$ cat config.mk
export PLATFORM = ihp-sg13g2
export DESIGN_NAME = tmr_channel_ctrl
export DESIGN_NICKNAME = d
export VERILOG_FILES = /design/src/rtl/tmr_pkg.sv /design/src/rtl/tmr_input_sync.sv /design/src/rtl/tmr_channel_ctrl.sv
export SDC_FILE = /design/constraint.sdc
export NUM_CORES = 1
export LEC_CHECK = 0
export BUFFER_PORTS_ARGS = -buffer_cell sg13g2_buf_2
export CORE_ASPECT_RATIO = 1.1
export CORE_MARGIN = 24
export CORE_UTILIZATION = 50
export CTS_BUF_LIST = sg13g2_buf_4 sg13g2_buf_8
export DETAILED_ROUTE_END_ITERATION = 7
export PLACE_DENSITY = 0.82
export SLEW_MARGIN = 25
export SYNTH_ARGS = -nofsm -noshare
export SYNTH_HDL_FRONTEND = slang
export SYNTH_SLANG_ARGS = --single-unit
$ cat constraint.sdc
create_clock -name clk -period 3.28 [get_ports clk]
set_input_delay 0 -clock clk [delete_from_list [all_inputs] [get_ports clk]]
set_output_delay 0 -clock clk [all_outputs]
set_load 0.005 [all_outputs]
$ cat src/rtl/tmr_pkg.sv
// Shared encodings, register map and helpers for the 8-bit timer channel.
package tmr_pkg;

    localparam logic [2:0] ADDR_TCR   = 3'd0;
    localparam logic [2:0] ADDR_TCSR  = 3'd1;
    localparam logic [2:0] ADDR_TCORA = 3'd2;
    localparam logic [2:0] ADDR_TCORB = 3'd3;
    localparam logic [2:0] ADDR_TCNT  = 3'd4;

    typedef enum logic [2:0] {
        CKS_STOP     = 3'b000,
        CKS_DIV8     = 3'b001,
        CKS_DIV64    = 3'b010,
        CKS_DIV8192  = 3'b011,
        CKS_EXT_RISE = 3'b100,
        CKS_EXT_FALL = 3'b101,
        CKS_EXT_BOTH = 3'b110,
        CKS_STOP_ALT = 3'b111
    } cks_e;

    typedef enum logic [1:0] {
        CCLR_NONE    = 2'b00,
        CCLR_MATCH_A = 2'b01,
        CCLR_MATCH_B = 2'b10,
        CCLR_EXT     = 2'b11
    } cclr_e;

    typedef enum logic [1:0] {
        OS_NONE   = 2'b00,
        OS_LOW    = 2'b01,
        OS_HIGH   = 2'b10,
        OS_TOGGLE = 2'b11
    } os_e;

    localparam int TCR_CMIEB    = 7;
    localparam int TCR_CMIEA    = 6;
    localparam int TCR_OVIE     = 5;
    localparam int TCR_CCLR_LSB = 3;
    localparam int TCR_CKS_LSB  = 0;

    localparam int TCSR_CMFB    = 7;
    localparam int TCSR_CMFA    = 6;
    localparam int TCSR_OVF     = 5;
    localparam int TCSR_OSB_LSB = 2;
    localparam int TCSR_OSA_LSB = 0;

    localparam int DIV_EXP_0 = 3;
    localparam int DIV_EXP_1 = 6;
    localparam int DIV_EXP_2 = 13;

    function automatic int div_exp(input int idx);
        case (idx)
            0:       return DIV_EXP_0;
            1:       return DIV_EXP_1;
            default: return DIV_EXP_2;
        endcase
    endfunction

    // Coincident A/B matches resolve as toggle > high > low.
    function automatic logic tmo_resolve(input logic cur, input logic ma, input logic mb,
                                         input os_e osa, input os_e osb);
        os_e eff;
        eff = OS_NONE;
        if (ma && mb) begin
            if (osa == OS_TOGGLE || osb == OS_TOGGLE)
                eff = OS_TOGGLE;
            else if (osa == OS_HIGH || osb == OS_HIGH)
                eff = OS_HIGH;
            else if (osa == OS_LOW || osb == OS_LOW)
                eff = OS_LOW;
        end else if (ma) begin
            eff = osa;
        end else if (mb) begin
            eff = osb;
        end
        case (eff)
            OS_LOW:    return 1'b0;
            OS_HIGH:   return 1'b1;
            OS_TOGGLE: return ~cur;
            default:   return cur;
        endcase
    endfunction

endpackage

$ cat src/rtl/tmr_input_sync.sv
// Two-flop synchronizer for an asynchronous pin plus one-cycle rise/fall pulses.
module tmr_input_sync (
    input  logic clk,
    input  logic rst,
    input  logic din,
    output logic rise,
    output logic fall
);

    logic meta_reg;
    logic sync_reg;
    logic prev_reg;

    always_ff @(posedge clk) begin
        if (rst) begin
            meta_reg <= 1'b0;
            sync_reg <= 1'b0;
            prev_reg <= 1'b0;
        end else begin
            meta_reg <= din;
            sync_reg <= meta_reg;
            prev_reg <= sync_reg;
        end
    end

    assign rise = sync_reg & ~prev_reg;
    assign fall = ~sync_reg & prev_reg;

endmodule

$ cat src/rtl/tmr_channel_ctrl.sv
// One 8-bit timer channel: register file, count-clock select, clear policy,
// compare/overflow flags, TMO output and interrupt requests.
module tmr_channel_ctrl
    import tmr_pkg::*;
#(
    parameter int BIT_WIDTH   = 8,
    parameter int PRESC_WIDTH = 13
) (
    input  logic                 clk,
    input  logic                 rst,
    input  logic [2:0]           addr,
    input  logic                 wr,
    input  logic                 rd,
    input  logic [BIT_WIDTH-1:0] wdata,
    output logic [BIT_WIDTH-1:0] rdata,
    input  logic                 tmci,
    input  logic                 tmri,
    output logic                 tmo,
    output logic                 irq_cma,
    output logic                 irq_cmb,
    output logic                 irq_ovf
);

    logic [BIT_WIDTH-1:0]   tcnt_reg;
    logic [BIT_WIDTH-1:0]   tcnt_next;
    logic [BIT_WIDTH-1:0]   tcora_reg;
    logic [BIT_WIDTH-1:0]   tcorb_reg;
    logic [BIT_WIDTH-1:0]   tcr_reg;
    logic [BIT_WIDTH-1:0]   rdata_reg;
    logic [BIT_WIDTH-1:0]   rd_sel;
    logic [7:0]             tcsr_view;
    os_e                    osa_reg;
    os_e                    osb_reg;
    logic [PRESC_WIDTH-1:0] presc_reg;
    logic [2:0]             div_tick;
    logic [2:0]             flags;
    logic [2:0]             set_vec;
    logic                   tmo_reg;
    logic                   tick;
    logic                   match_a;
    logic                   match_b;
    logic                   ovf_evt;
    logic                   ci_rise;
    logic                   ci_fall;
    logic                   ri_rise;
    logic                   tmri_fall_unused;
    logic                   wr_tcsr;
    logic                   rd_tcsr;
    cks_e                   cks;
    cclr_e                  cclr;

    genvar gi;

    tmr_input_sync u_tmci_sync (
        .clk  (clk),
        .rst  (rst),
        .din  (tmci),
        .rise (ci_rise),
        .fall (ci_fall)
    );

    tmr_input_sync u_tmri_sync (
        .clk  (clk),
        .rst  (rst),
        .din  (tmri),
        .rise (ri_rise),
        .fall (tmri_fall_unused)
    );

    always_ff @(posedge clk) begin
        if (rst)
            presc_reg <= '0;
        else
            presc_reg <= presc_reg + 1'b1;
    end

    for (gi = 0; gi < 3; gi++) begin : g_div
        localparam int EXP = div_exp(gi);
        assign div_tick[gi] = &presc_reg[EXP-1:0];
    end

    assign cks     = cks_e'(tcr_reg[TCR_CKS_LSB +: 3]);
    assign cclr    = cclr_e'(tcr_reg[TCR_CCLR_LSB +: 2]);
    assign wr_tcsr = wr && (addr == ADDR_TCSR);
    assign rd_tcsr = rd && (addr == ADDR_TCSR);

    always_comb begin
        tick = 1'b0;
        case (cks)
            CKS_DIV8:     tick = div_tick[0];
            CKS_DIV64:    tick = div_tick[1];
            CKS_DIV8192:  tick = div_tick[2];
            CKS_EXT_RISE: tick = ci_rise;
            CKS_EXT_FALL: tick = ci_fall;
            CKS_EXT_BOTH: tick = ci_rise | ci_fall;
            default:      tick = 1'b0;
        endcase
    end

    // Compares use the pre-update TCNT and the pre-write TCOR values.
    assign match_a = tick && (tcnt_reg == tcora_reg);
    assign match_b = tick && (tcnt_reg == tcorb_reg);
    assign ovf_evt = tick && (tcnt_reg == '1);
    assign set_vec = {match_b, match_a, ovf_evt};

    always_comb begin
        tcnt_next = tcnt_reg;
        if (wr && addr == ADDR_TCNT)
            tcnt_next = wdata;
        else if (cclr == CCLR_EXT && ri_rise)
            tcnt_next = '0;
        else if ((cclr == CCLR_MATCH_A && match_a) || (cclr == CCLR_MATCH_B && match_b))
            tcnt_next = '0;
        else if (tick)
            tcnt_next = tcnt_reg + 1'b1;
    end

    // Flag i lives at TCSR bit TCSR_OVF+i; it may only be cleared after a
    // TCSR read has observed it set (armed).
    for (gi = 0; gi < 3; gi++) begin : g_flag
        logic flag_reg;
        logic armed_reg;

        always_ff @(posedge clk) begin
            if (rst) begin
                flag_reg  <= 1'b0;
                armed_reg <= 1'b0;
            end else if (set_vec[gi]) begin
                flag_reg  <= 1'b1;
                armed_reg <= 1'b0;
            end else if (wr_tcsr && !wdata[TCSR_OVF+gi] && armed_reg) begin
                flag_reg  <= 1'b0;
                armed_reg <= 1'b0;
            end else if (rd_tcsr && flag_reg) begin
                armed_reg <= 1'b1;
            end
        end

        assign flags[gi] = flag_reg;
    end

    assign tcsr_view = {flags, 1'b0, 2'(osb_reg), 2'(osa_reg)};

    always_comb begin
        rd_sel = '0;
        case (addr)
            ADDR_TCR:   rd_sel = tcr_reg;
            ADDR_TCSR:  rd_sel = BIT_WIDTH'(tcsr_view);
            ADDR_TCORA: rd_sel = tcora_reg;
            ADDR_TCORB: rd_sel = tcorb_reg;
            ADDR_TCNT:  rd_sel = tcnt_reg;
            default:    rd_sel = '0;
        endcase
    end

    always_ff @(posedge clk) begin
        if (rst) begin
            tcnt_reg  <= '0;
            tcora_reg <= '1;
            tcorb_reg <= '1;
            tcr_reg   <= '0;
            osa_reg   <= OS_NONE;
            osb_reg   <= OS_NONE;
            tmo_reg   <= 1'b0;
            rdata_reg <= '0;
        end else begin
            tcnt_reg <= tcnt_next;
            tmo_reg  <= tmo_resolve(tmo_reg, match_a, match_b, osa_reg, osb_reg);
            if (rd)
                rdata_reg <= rd_sel;
            if (wr) begin
                case (addr)
                    ADDR_TCR:   tcr_reg <= wdata;
                    ADDR_TCSR: begin
                        osb_reg <= os_e'(wdata[TCSR_OSB_LSB +: 2]);
                        osa_reg <= os_e'(wdata[TCSR_OSA_LSB +: 2]);
                    end
                    ADDR_TCORA: tcora_reg <= wdata;
                    ADDR_TCORB: tcorb_reg <= wdata;
                    default: ;
                endcase
            end
        end
    end

    assign rdata   = rdata_reg;
    assign tmo     = tmo_reg;
    assign irq_cma = flags[TCSR_CMFA-TCSR_OVF] & tcr_reg[TCR_CMIEA];
    assign irq_cmb = flags[TCSR_CMFB-TCSR_OVF] & tcr_reg[TCR_CMIEB];
    assign irq_ovf = flags[0] & tcr_reg[TCR_OVIE];

endmodule

Yosys cells after proc, flatten, opt, wreduce, memory -nomap -nowiden. Cells that the tools add are included. Widths: inputs -> output; s select.

Logic and storage cells: 121. Output and inout port bits: 12. Flip-flop bits (word level): 70. Bits of input ports: 17.

Muxes and demuxes: 20. Equal/unequal tests: 25. Add/sub/neg operators: 2. Bitwise logic cells: 11. Reduce and logical (&&, ||, !) cells: 42.

Operators with widths (count): $pmux 8 s5 (1); $mux 8 (4); $logic_and 1x1->1 (19); $eq 2x2->1 const B (8); $eq 8x8->1 (2); $add 13x1->13 const B (1); $reduce_and 13->1 (1); $eq 3x2->1 const B (4); $eq 3x3->1 const B (4); $mux 2 (6); $reduce_or 3->1 (3); $add 8x1->8 const B (1); $eq 2x1->1 const B (4); $eq 8x8->1 const B (1); $reduce_and 2->1 (4); $mux 1 (7); $and 1x1->1 (6); $eq 3x1->1 const B (2); $pmux 1 s6 (1); $reduce_and 6->1 (1); $reduce_bool 2->1 (3); $logic_or 1x1->1 (4); $not 1->1 (4); $reduce_bool 4->1 (1); other kinds (6) (8).

Depth between registers and ports, before layout. Gate-level depths: netlist of the first run.

Depth after elaboration: 11. Mapped depth: 9. Mapped depth without buffers: 6.

By module. A second synthesis of the first run with hierarchy kept.

Cell total of the unflattened synthesis: 477. Area, all modules: 7556.6 um2.

By module, submodules not included: tmr_channel_ctrl (sequential area each 3135.3 um2, area an instance 7135.6 um2, cells an instance 459, instances 1); tmr_input_sync (sequential area each 147.0 um2, area an instance 210.5 um2, cells an instance 9, instances 2).

Worst setup path after synthesis of the first run. Ideal clock, no wire load.

Path kind: register to register. Start point: reg presc_reg[0]. End point: reg tmo_reg (netlist: tmo). Setup time: 0.128 ns. Clock period less this slack: 1.318 ns. Cell stages (with the launch flop): 9. Buffers on the path: 2. Arrival: 1.190 ns. Required time: 3.152 ns. Path slack: 1.962 ns. Cells stage by stage: dfrbpq_1 > buf_8 > nand4_1 > nor4_2 > a221oi_1 > or2_2 > buf_1 > a21o_1 > a22oi_1.

Cells in the longest elaborated chain, start to end: 9. Elaborated cells on any way between the ends: 16. Classes of those cells: eq/ne (3); mux (6); reduce/logical (7).

RTL lines: start, declared (line tmr_channel_ctrl.sv:34) `logic [PRESC_WIDTH-1:0] presc_reg;`; start signal, assigned (line tmr_channel_ctrl.sv:74) `presc_reg <= presc_reg + 1'b1;`; $reduce_and 13->1, or another cell as far along (line tmr_channel_ctrl.sv:79) `assign div_tick[gi] = &presc_reg[EXP-1:0];`; $pmux 1 s6 * (line tmr_channel_ctrl.sv:89) `case (cks)`; $logic_and 1x1->1 (line tmr_channel_ctrl.sv:102) `assign match_b = tick && (tcnt_reg == tcorb_reg);`; $mux 2 (line tmr_pkg.sv:73) `end else if (mb) begin`; $mux 2 (line tmr_pkg.sv:71) `end else if (ma) begin`; $mux 2 * (line tmr_pkg.sv:64) `if (ma && mb) begin`; $mux 2 * (line tmr_channel_ctrl.sv:157) `if (rst) begin`; $eq 2x2->1 / $eq 2x1->1 (equally long branches) (line tmr_pkg.sv:76) `case (eff)`; $pmux 1 s3 / $reduce_bool 3->1 (equally long branches); end signal, assigned (line tmr_channel_ctrl.sv:168) `tmo_reg <= tmo_resolve(tmo_reg, match_a, match_b, osa_reg, osb_reg);`; end, declared (line tmr_channel_ctrl.sv:38) `logic tmo_reg;`.

Mark *: on every way between the ends. The rest lies on a longest branch, timed or not. The select of a mux whose other input is x is not followed. A chain may end at the register's enable or synchronous reset.

Worst setup path in the final report of the first run.
Start point: reg tcnt_reg[2]. End point: reg tcnt_reg[7].

Cells in the longest elaborated chain, start to end: 7. Elaborated cells on any way between the ends: 13. Classes of those cells: add/sub (1); eq/ne (2); mux (4); reduce/logical (6).

RTL lines: start, declared (line tmr_channel_ctrl.sv:24) `logic [BIT_WIDTH-1:0] tcnt_reg;`; start signal, assigned (line tmr_channel_ctrl.sv:167) `tcnt_reg <= tcnt_next;`; parallel branches: the longest is 7 deep, another holds $add 8x1->8.

Several ways; the timed one is not identified. The select of a mux whose other input is x is not followed.

==> results of run 1 <==
critical path, stage by stage (launching register included):
cell      delay [ns]
dfrbpq_1        0.29
xor2_1          0.13
nor4_1          0.33
nand4_1         0.48
and2_1          0.26
a22oi_1         0.12
o21ai_1         0.08
cells in the mapped netlist, drive strengths merged:
library cell and n:
tiehi 1, dfrbpq 70, xor2 13, or2 2, or4 1, nand2 40, nand4 9, buf 37
mux4 5, a21o 7, inv 13, and2 15, a21oi 22, and4 2, nand2b 4, xnor2 15
nand3 14, mux2 4, nand3b 5, a221oi 5, a22oi 16, nor2 56, and3 4, o21ai 43
nor4 3, nor3 13, nor2b 33
where the power goes:
part           internal [mW]  switching (mW)
registers               1.15          0.0108
logic                 0.0469          0.0630
clock network          0.376           0.241
cell families (layout without fill, tap and decap cells):
logic type                count (synthesis)  in the layout
other                                     1             70
DFF                                      70             70
muxes                                     9              9
and+or+nand+nor                         201            201
buffers and inverters                    50            106
xor gates and xnor gates                 28             28
AOI/OAI and AO/OA                        93             93
routing by layer:
metal   global-route usage (%)  up-vias
Metal5                       0        -
Metal1                       -     1771
Metal2                    19.0     1505
Metal3                    9.90      133
Metal4                   0.284        6
final timing paths:
kind / start / end / slack [ns] / cells past startpoint
setup / recovery: tcnt_reg[2] / tcnt_reg[7] / 1.45 / 6
hold / removal: addr[2] / rdata[4] / 0.02 / 4
setup reg to reg: tcnt_reg[2] / tcnt_reg[7] / 1.45 / 6
hold reg to reg: u_tmri_sync.meta_reg / u_tmri_sync.sync_reg / 0.26 / 1
metrics by stage:
stage	util (%)	hold WS [ns]
global route	61.3	0.0149
finish	61.3	0.0216
floorplan	-	0.0901
global placement	56.5	0.153
detailed placement	56.5	0.155
CTS	61.3	0.00190
final cells by class:
cell class	instances	area, um^2
sequential	70	3430
multi-input combinational	331	3330
inverter	13	70.8
clock inverter	10	54.4
fill	731	5330
tie	70	508
clock buffer	17	392
timing repair buffer	66	648
==> flow_summary.yaml, run 1 <==
place:
  pre_cts_ws_ns: 1.56
  hpwl_mm: 10.8
  dpl-instance-area_um2: 7770
  place_congestion: 0.523
  portBuffers: 28
  dp.cells: 537
global_routing:
  grt_usage_pct: 7.05
  grt_pass1_vias: 3341
  globalRoute.totalOverflow: 0
  antenna_found_initial: 0
  grt_start_max_net_pins: 17
  grt_pass1_wl_mm: 22.5
synthesis:
  synthCells: 452
  ys_ff_latch: 70
  synth-xor-area-share_pct: 5.69
  yosys_warnings: 1
  synthTopCellsByArea: "dfrbpq_1 (48%), nor2_1 (5.6%), o21ai_1 (5.5%), nor2b_1 (4.2%), nand2_1 (4.1%)"
  avgSynthCellArea_um2: 15.8
  syn_area_um2: 7140
  synth-simple-area-share_pct: 24.3
  synth_mux_area_share_pct: 3.68
  synth_compound_area_share_pct: 12.9
  synth_comb_area_leader: "simple AND/OR/NAND/NOR gates"
  yosysSeqAreaShare_pct: 48.0
  yosysUniqueCellTypes: 33
  yosysTopAreaCellShare_pct: 48.0
  synth_top_area_cell: "dfrbpq_1"
floorplanning:
  die_h_um: 173
  coreArea_um2: 13800
  initial_core_util_pct: 51.9
  die_area_um2: 28100
  die_w_um: 162
  tap_cells: 0
  io_pins: 29
  num_rows: 32
route:
  wirelength_mm: 14.1
  wl_metal2_mm: 7.39
  wl_per_cell_um: 24.4
  dr_total_vias: 3415
  ant_nets: 0
  drc: 0
  first_pass_iters: 4
  metal4_length_um: 937
  vias_per_cell: 5.92
  metal3_length_mm: 5.67
  top_layer: "Metal5"
  drt-initial-drc-count: 278
timing:
  rsz0062_at_grt: "no"
  finalCritPeriodShare_pct: 55.7
  max_slew_margin_pct: 82.2
  drv_fanout: 1
  max_freq_ghz: 0.547
  setup_viol: 0
  tightest_slew_ns: 0.445
  finalWorstSetupSlack_ns: 1.45
  finClkSkew_ns: 0.00379
  setup_tns_ns: 0
  hold_viol: 0
  fin_crit_ns: 1.83
  drv_slew: 0
outcome:
  violations: "fanout limit"
  status: "finished, violations left"
cts:
  cts.clk_slew.worst_paths_ns: 0.03
  numCtsBuffers: 17
  htreeDepth: 4
  cts-resized-gates: 0
  clock_path_buffers: 2
  cts_setup_buffers: 0
  clock-sinks: 70
  holdBufCountCts: 13
  root_buffer: "buf_4"
  cts_tree: "done"
  clock_latency_ns: 0.33
critical_path:
  arrival_ns: 2.03
  cp-start-kind: "flip-flop"
  cp_max_fo: 8
  critPathKind: "flip-flop to flip-flop"
  critPathCaptureType: "flip-flop"
  required_ns: 3.48
layout:
  drive_gt1_share_pct: 8.32
  final_cell_mix: "dfrbpq_1 (70), tiehi (70), nor2_1 (55), o21ai_1 (43), nand2_1 (40)"
  final_area_um2: 8430
  final_cells: 577
  n_antenna_cell: 0
  area_growth_pct: 18.1
  fin_nets: 586
  largest_reg_flops: 13
power:
  total_power_mw: 1.89
  total_leakage_power_nw: 374
  p_per_area_nw_per_um2: 224
  vdd_drop_max_v: 0.00421
min_path:
  hold_class: "input port to flip-flop"
job:
  drv_cap: 0
Power figures use the tool's default switching activity.
==> run 2: changes to the inputs <==
==> constraint.sdc (replaced) <==
create_clock -name clk -period 1.9 [get_ports clk]
set_input_delay 0 -clock clk [delete_from_list [all_inputs] [get_ports clk]]
set_output_delay 0 -clock clk [all_outputs]
set_load 0.005 [all_outputs]
==> run 2 against run 1 <==
The run still ends with fanout limit unresolved; non-clock buffer count up 2; sequential power grew 73%; clock skew rose by 0.0066 ns; power is 72% higher; sequential cell count unchanged; critical path type unchanged; critical endpoint is now tcnt_reg[4]; largest power group unchanged; highest routed layer unchanged.
==> flow_summary.yaml, run 2 (synthesized netlist as in run 1, its figures left out) <==
route:
  dr_total_vias: 3534
  ant_nets: 0
  wirelength_mm: 14.4
  metal3_length_mm: 5.89
  wl_per_cell_um: 24.9
  wl_metal2_mm: 7.68
  vias_per_cell: 6.10
  first_pass_iters: 5
  metal4_length_um: 806
  drt-initial-drc-count: 375
  drc: 0
place:
  pre_cts_ws_ns: 0.363
  portBuffers: 28
  place_congestion: 0.519
  hpwl_mm: 11.0
critical_path:
  critPathMaxStageDelay_ns: 0.25
  cp_max_fo: 7
  critPathMostFrequentCell: "o21ai_1"
  cp-start-kind: "flip-flop"
  critPathCaptureType: "flip-flop"
  required_ns: 2.10
  cpMaxStageDelayCell: "nor4_2"
  critPathKind: "flip-flop to flip-flop"
  critical_path.cell_chain: "nand4_1, nor4_2, a221oi_1, nor2_2, o21ai_1, o21ai_1"
  path_buf_inv: 0
  path_delay_family: "simple AND/OR/NAND/NOR gates"
  r2r_setup_slack_ns: 0.32
  arrival_ns: 1.78
floorplanning:
  io_pins: 29
  die_area_um2: 28100
  die_w_um: 162
  initial_core_util_pct: 51.9
  coreArea_um2: 13800
  die_h_um: 173
  tap_cells: 0
  num_rows: 32
cts:
  htreeDepth: 4
  clock_latency_ns: 0.34
  cts-resized-gates: 0
  clock_path_buffers: 2
  clock-sinks: 70
  holdBufCountCts: 14
  cts_setup_buffers: 0
  cts_tree: "done"
  cts.clk_slew.worst_paths_ns: 0.04
  numCtsBuffers: 17
  root_buffer: "buf_4"
min_path:
  hold_class: "input port to flip-flop"
job:
  drv_cap: 0
layout:
  n_antenna_cell: 0
  fin_nets: 588
  fillers: 735
  drive_gt1_share_pct: 8.29
  final_cell_mix: "dfrbpq_1 (70), tiehi (70), nor2_1 (55), o21ai_1 (43), nand2_1 (40)"
  area_growth_pct: 18.4
  largest_reg_flops: 13
timing:
  drv_slew: 0
  setup_tns_ns: 0
  hold_viol: 0
  tightest_slew_ns: 0.378
  finalWorstSetupSlack_ns: 0.321
  fin_crit_ns: 1.58
  finClkSkew_ns: 0.0104
  max_freq_ghz: 0.633
  setup_viol: 0
  drv_fanout: 1
  rsz0062_at_grt: "no"
  max_slew_margin_pct: 84.9
  finalCritPeriodShare_pct: 83.1
outcome:
  status: "finished, violations left"
  violations: "fanout limit"
power:
  switchingPower_mw: 0.538
  p_per_area_nw_per_um2: 385
  intPower_mw: 2.72
  pwr-share-clk_pct: 32.5
  seqPwrFrac_pct: 61.6
  power.share.switching_pct: 16.5
  comb_power_share_pct: 5.9
  total_leakage_power_nw: 370
  vdd_drop_max_v: 0.0129
global_routing:
  globalRoute.totalOverflow: 0
  grt_usage_pct: 7.27
  antenna_found_initial: 0
  grt_pass1_wl_mm: 23.2
  grt_pass1_vias: 3524
  grt_start_max_net_pins: 17
## run 2: final cells by class
class	instances	area [um^2]	share of cell area, %
timing repair buffer	68	671	7.94
inverter	13	70.8	0.837
clock inverter	10	54.4	0.644
multi-input combinational	331	3330	39.4
tie	70	508	6.01
clock buffer	17	392	4.63
sequential	70	3430	40.5
## run 2: power by group through the flow
stage               Clock [mW]  Combinational, mW  Sequential, mW
detailed placement           0              0.168            2.03
global route              1.15              0.211            2.01
CTS                       1.08              0.187            2.01
global placement             0              0.166            2.02
floorplan                    0              0.118            2.02
finish                    1.06              0.191            2.01
## run 2: metal layers
| metal | vias up | track usage (%) | part of all wire, % |
|---|---|---|---|
| Metal1 | 1778 | - | - |
| Metal2 | 1612 | 19.1 | 53 |
| Metal3 | 140 | 10.5 | 41 |
| Metal4 | 4 | 0.394 | 5.6 |
| Metal5 | - | 0 | 0.056 |
## run 2: through the flow
step | hold WS [ns] | instance area (um^2) | std cells | util (%) | power [mW]
after detailed placement | 0.154 | 7780 | 538 | 56.6 | 2.19
after global routing | 0.00344 | 8460 | 579 | 61.5 | 3.37
after global placement | 0.154 | 7780 | 538 | 56.6 | 2.19
final | 0.0241 | 8460 | 579 | 61.5 | 3.26
after CTS | 0.00669 | 8460 | 579 | 61.5 | 3.27
after floorplan | 0.0901 | 7640 | 521 | - | 2.14
## run 2: worst min-delay path: cells and delay by family
family          cells  cell delay, ns
compound gates      1            0.06
buf+inv             1            0.07
simple gates        2            0.20
## run 2: worst paths after layout
path | start | end | depth (start not counted)
max reg2reg | presc_reg[0] | tcnt_reg[4] | 6
min | wr | tcorb_reg[2] | 4
max | presc_reg[0] | tcnt_reg[4] | 6
min reg2reg | u_tmci_sync.meta_reg | u_tmci_sync.sync_reg | 1
==> run 3: changes to the inputs <==
--- a/config.mk
+++ b/config.mk
@@ -5,13 +5,14 @@
 export SDC_FILE = /design/constraint.sdc
 export NUM_CORES = 1
 export LEC_CHECK = 0
+export ABC_AREA = 1
 export BUFFER_PORTS_ARGS = -buffer_cell sg13g2_buf_2
 export CORE_ASPECT_RATIO = 1.1
 export CORE_MARGIN = 24
 export CORE_UTILIZATION = 50
 export CTS_BUF_LIST = sg13g2_buf_4 sg13g2_buf_8
 export DETAILED_ROUTE_END_ITERATION = 7
-export PLACE_DENSITY = 0.82
+export PLACE_DENSITY = 0.85
 export SLEW_MARGIN = 25
 export SYNTH_ARGS = -nofsm -noshare
 export SYNTH_HDL_FRONTEND = slang
==> constraint.sdc (replaced) <==
create_clock -name clk -period 1.3 [get_ports clk]
set_input_delay 0 -clock clk [delete_from_list [all_inputs] [get_ports clk]]
set_output_delay 0 -clock clk [all_outputs]
set_load 0.005 [all_outputs]
==> run 3 against run 2 <==
The flow finishes with violations (fanout limit, setup timing); sequential share of layout area shrank 2.2 points; clock-buffer cell count stayed put; via count increased by 12%; routed wire length increased by 5.9%; first-iteration DRC count down 37%; die area shrank 2.8%; worst hold slack gained 0.056 ns; largest cell class unchanged.
==> flow_summary.yaml, run 3 <==
layout:
  mostFrequentLayoutCell: "buf_1"
  largest_reg_flops: 13
  fin_nets: 698
  area_growth_pct: 30.7
  final_cell_mix: "buf_1 (93), inv_1 (82), tiehi (70), dfrbpq_1 (66), o21ai_1 (54)"
  final_area_um2: 8970
  drive_gt1_share_pct: 12.2
  final_cells: 694
  n_antenna_cell: 0
power:
  total_leakage_power_nw: 309
  seqPwrFrac_pct: 60.2
  pwr-share-clk_pct: 32.3
  p_per_area_nw_per_um2: 551
  switchingPower_mw: 0.885
  total_power_mw: 4.94
  intPower_mw: 4.06
  vdd_drop_max_v: 0.0141
  comb_power_share_pct: 7.5
  power.share.switching_pct: 17.9
timing:
  fin_crit_ns: 1.76
  tightest_slew_ns: 0.328
  finalCritPeriodShare_pct: 135
  max_freq_ghz: 0.569
  drv_fanout: 1
  hold_viol: 0
  finClkSkew_ns: 0.0118
  max_slew_margin_pct: 86.9
  finalWorstSetupSlack_ns: -0.458
  rsz0062_at_grt: "yes"
  drv_slew: 0
  setup_viol: 17
cts:
  numCtsBuffers: 17
  cts_tree: "done"
  cts.clk_slew.worst_paths_ns: 0.03
  clock-sinks: 70
  root_buffer: "buf_4"
  clock_path_buffers: 2
  htreeDepth: 4
  clock_latency_ns: 0.35
outcome:
  status: "finished, violations left"
  violations: "fanout limit, setup timing"
synthesis:
  yosys_warnings: 1
  avgSynthCellArea_um2: 14.7
  synth_top_area_cell: "dfrbpq_1"
  syn_area_um2: 6860
  yosysMostFrequentCell: "dfrbpq_1"
  yosysUniqueCellTypes: 28
  ys_ff_latch: 70
  yosysSeqAreaShare_pct: 50.0
  yosys_most_used_dff: "dfrbpq_1"
  synth_common_cells: "dfrbpq_1 (70), inv_1 (68), o21ai_1 (54)"
  synthCells: 466
  yosysTopAreaCellShare_pct: 50.0
  synthTopCellsByArea: "dfrbpq_1 (50%), o21ai_1 (7.1%), a21oi_1 (6.0%), nand2_1 (5.6%), inv_1 (5.4%)"
route:
  drc: 0
  wl_per_cell_um: 21.9
  vias_per_cell: 5.69
  dr_total_vias: 3952
  drt-initial-drc-count: 238
  ant_nets: 0
  wirelength_mm: 15.2
  first_pass_iters: 5
place:
  dpl-instance-area_um2: 8110
  hpwl_mm: 11.2
  place_congestion: 0.509
  portBuffers: 28
  pre_cts_ws_ns: -0.351
  dp.cells: 635
critical_path:
  cp_max_fo: 4
  r2r-end: "tmo"
  critPathKind: "flip-flop to flip-flop"
  r2r-start: "presc_reg[0]"
  r2r_cells: 15
  required_ns: 1.51
  critPathCaptureType: "flip-flop"
  cp-start-kind: "flip-flop"
  arrival_ns: 1.97
  r2r_setup_slack_ns: -0.46
global_routing:
  top_usage_layer: "Metal2"
  metal4_usage_pct: 0.336
  grt.metal3_usage_pct: 11.5
  grt_start_max_net_pins: 17
  grt_usage_pct: 7.93
  antenna_found_initial: 0
  grt_pass1_wl_mm: 24.5
  use_metal2_pct: 21.1
  grt_pass1_vias: 3857
  globalRoute.totalOverflow: 0
floorplanning:
  tap_cells: 0
  die_area_um2: 27300
  die_h_um: 171
  coreArea_um2: 13000
  die_w_um: 160
  initial_core_util_pct: 52.6
  num_rows: 31
  io_pins: 29
min_path:
  hold_class: "input port to flip-flop"
  hold_path_depth: 4
  hold_end: "tcr_reg[2]"
  hp-start: "addr[1]"
job:
  drv_cap: 0
## run 3: cell types whose count changed in the layout (fill, tap and decap cells not counted), sizes merged, moves of 10 or more
cell   delta
buf      +78
inv      +65
a21oi    +23
nand2    +20
nor2b    -19
nor2     -18
and2     -15
o21ai    +11
a22oi    -10
## run 3: power groups by stage
stage / registers (mW) / logic [mW] / clock network (mW)
floorplan: 3.00 / 0.200 / 0
global placement: 3.00 / 0.313 / 0
detailed placement: 3.00 / 0.324 / 0
CTS: 2.97 / 0.354 / 1.62
global route: 2.98 / 0.411 / 1.73
finish: 2.98 / 0.369 / 1.60
## run 3: final cells by class
cell class / count / area (um^2)
Fill cell: 625 / 4080
Sequential cell: 70 / 3440
Multi-Input combinational cell: 304 / 2840
Timing Repair Buffer: 145 / 1290
Tie cell: 70 / 508
Inverter: 73 / 415
Clock buffer: 17 / 392
Clock inverter: 15 / 81.6
## run 3: how the worst max path moves through the flow
stage                 start     endpoint  slack [ns]
6_report       presc_reg[0]          tmo       -0.46
5_1_grt        presc_reg[0]  tcnt_reg[6]       -0.60
4_1_cts        presc_reg[0]  tcnt_reg[0]       -0.35
3_5_place_dp   presc_reg[3]  tcnt_reg[0]       -0.35
3_3_place_gp   presc_reg[3]  tcnt_reg[6]       -0.23
2_1_floorplan  presc_reg[0]  tcnt_reg[6]       -0.40
## run 3: critical path, cell delays in order, from the launching register on
cell      delay (ns)
dfrbpq_2        0.19
nand2_2         0.06
nor3_2          0.08
nand3_1         0.15
nor3_2          0.12
nand3_1         0.14
nor3_2          0.11
nand3_1         0.12
nand2_2         0.06
buf_1           0.08
nand2_2         0.11
nor2b_2         0.09
nand2_2         0.06
o21ai_1         0.10
nand3_1         0.08
a21oi_1         0.08
## run 3: per-layer routing
metal / routed length, um / share of wire, %
Metal2: 7630 / 50
Metal3: 6210 / 41
Metal4: 1320 / 8.7
Metal5: 66 / 0.43
## run 3: cell families after synthesis
logic type | share of synthesized area, %
AO/OA/AOI/OAI | 15.1
XOR/XNOR | 3.39
buffers and inverters | 9.02
flip-flops | 50.0
other | 0.106
AND/OR/NAND/NOR | 22.4
## run 3: per-stage QoR
stage               setup TNS [ns]  util (%)  hold slack (ns)
finish                       -6.37      68.7           0.0799
global route                 -8.59      68.7           0.0705
detailed placement           -4.15      62.2            0.158
CTS                          -4.55      68.4           0.0418
global placement             -2.64      62.2            0.155
floorplan                    -4.79         -           0.0901
## run 3: what timing repair did
action	CTS	global route
setup buffers	14	3
hold endpoints to repair	45	0
pin swaps	1	0
hold buffers	13	0
gates resized for setup	6	10
endpoints found under the setup margin	15	17
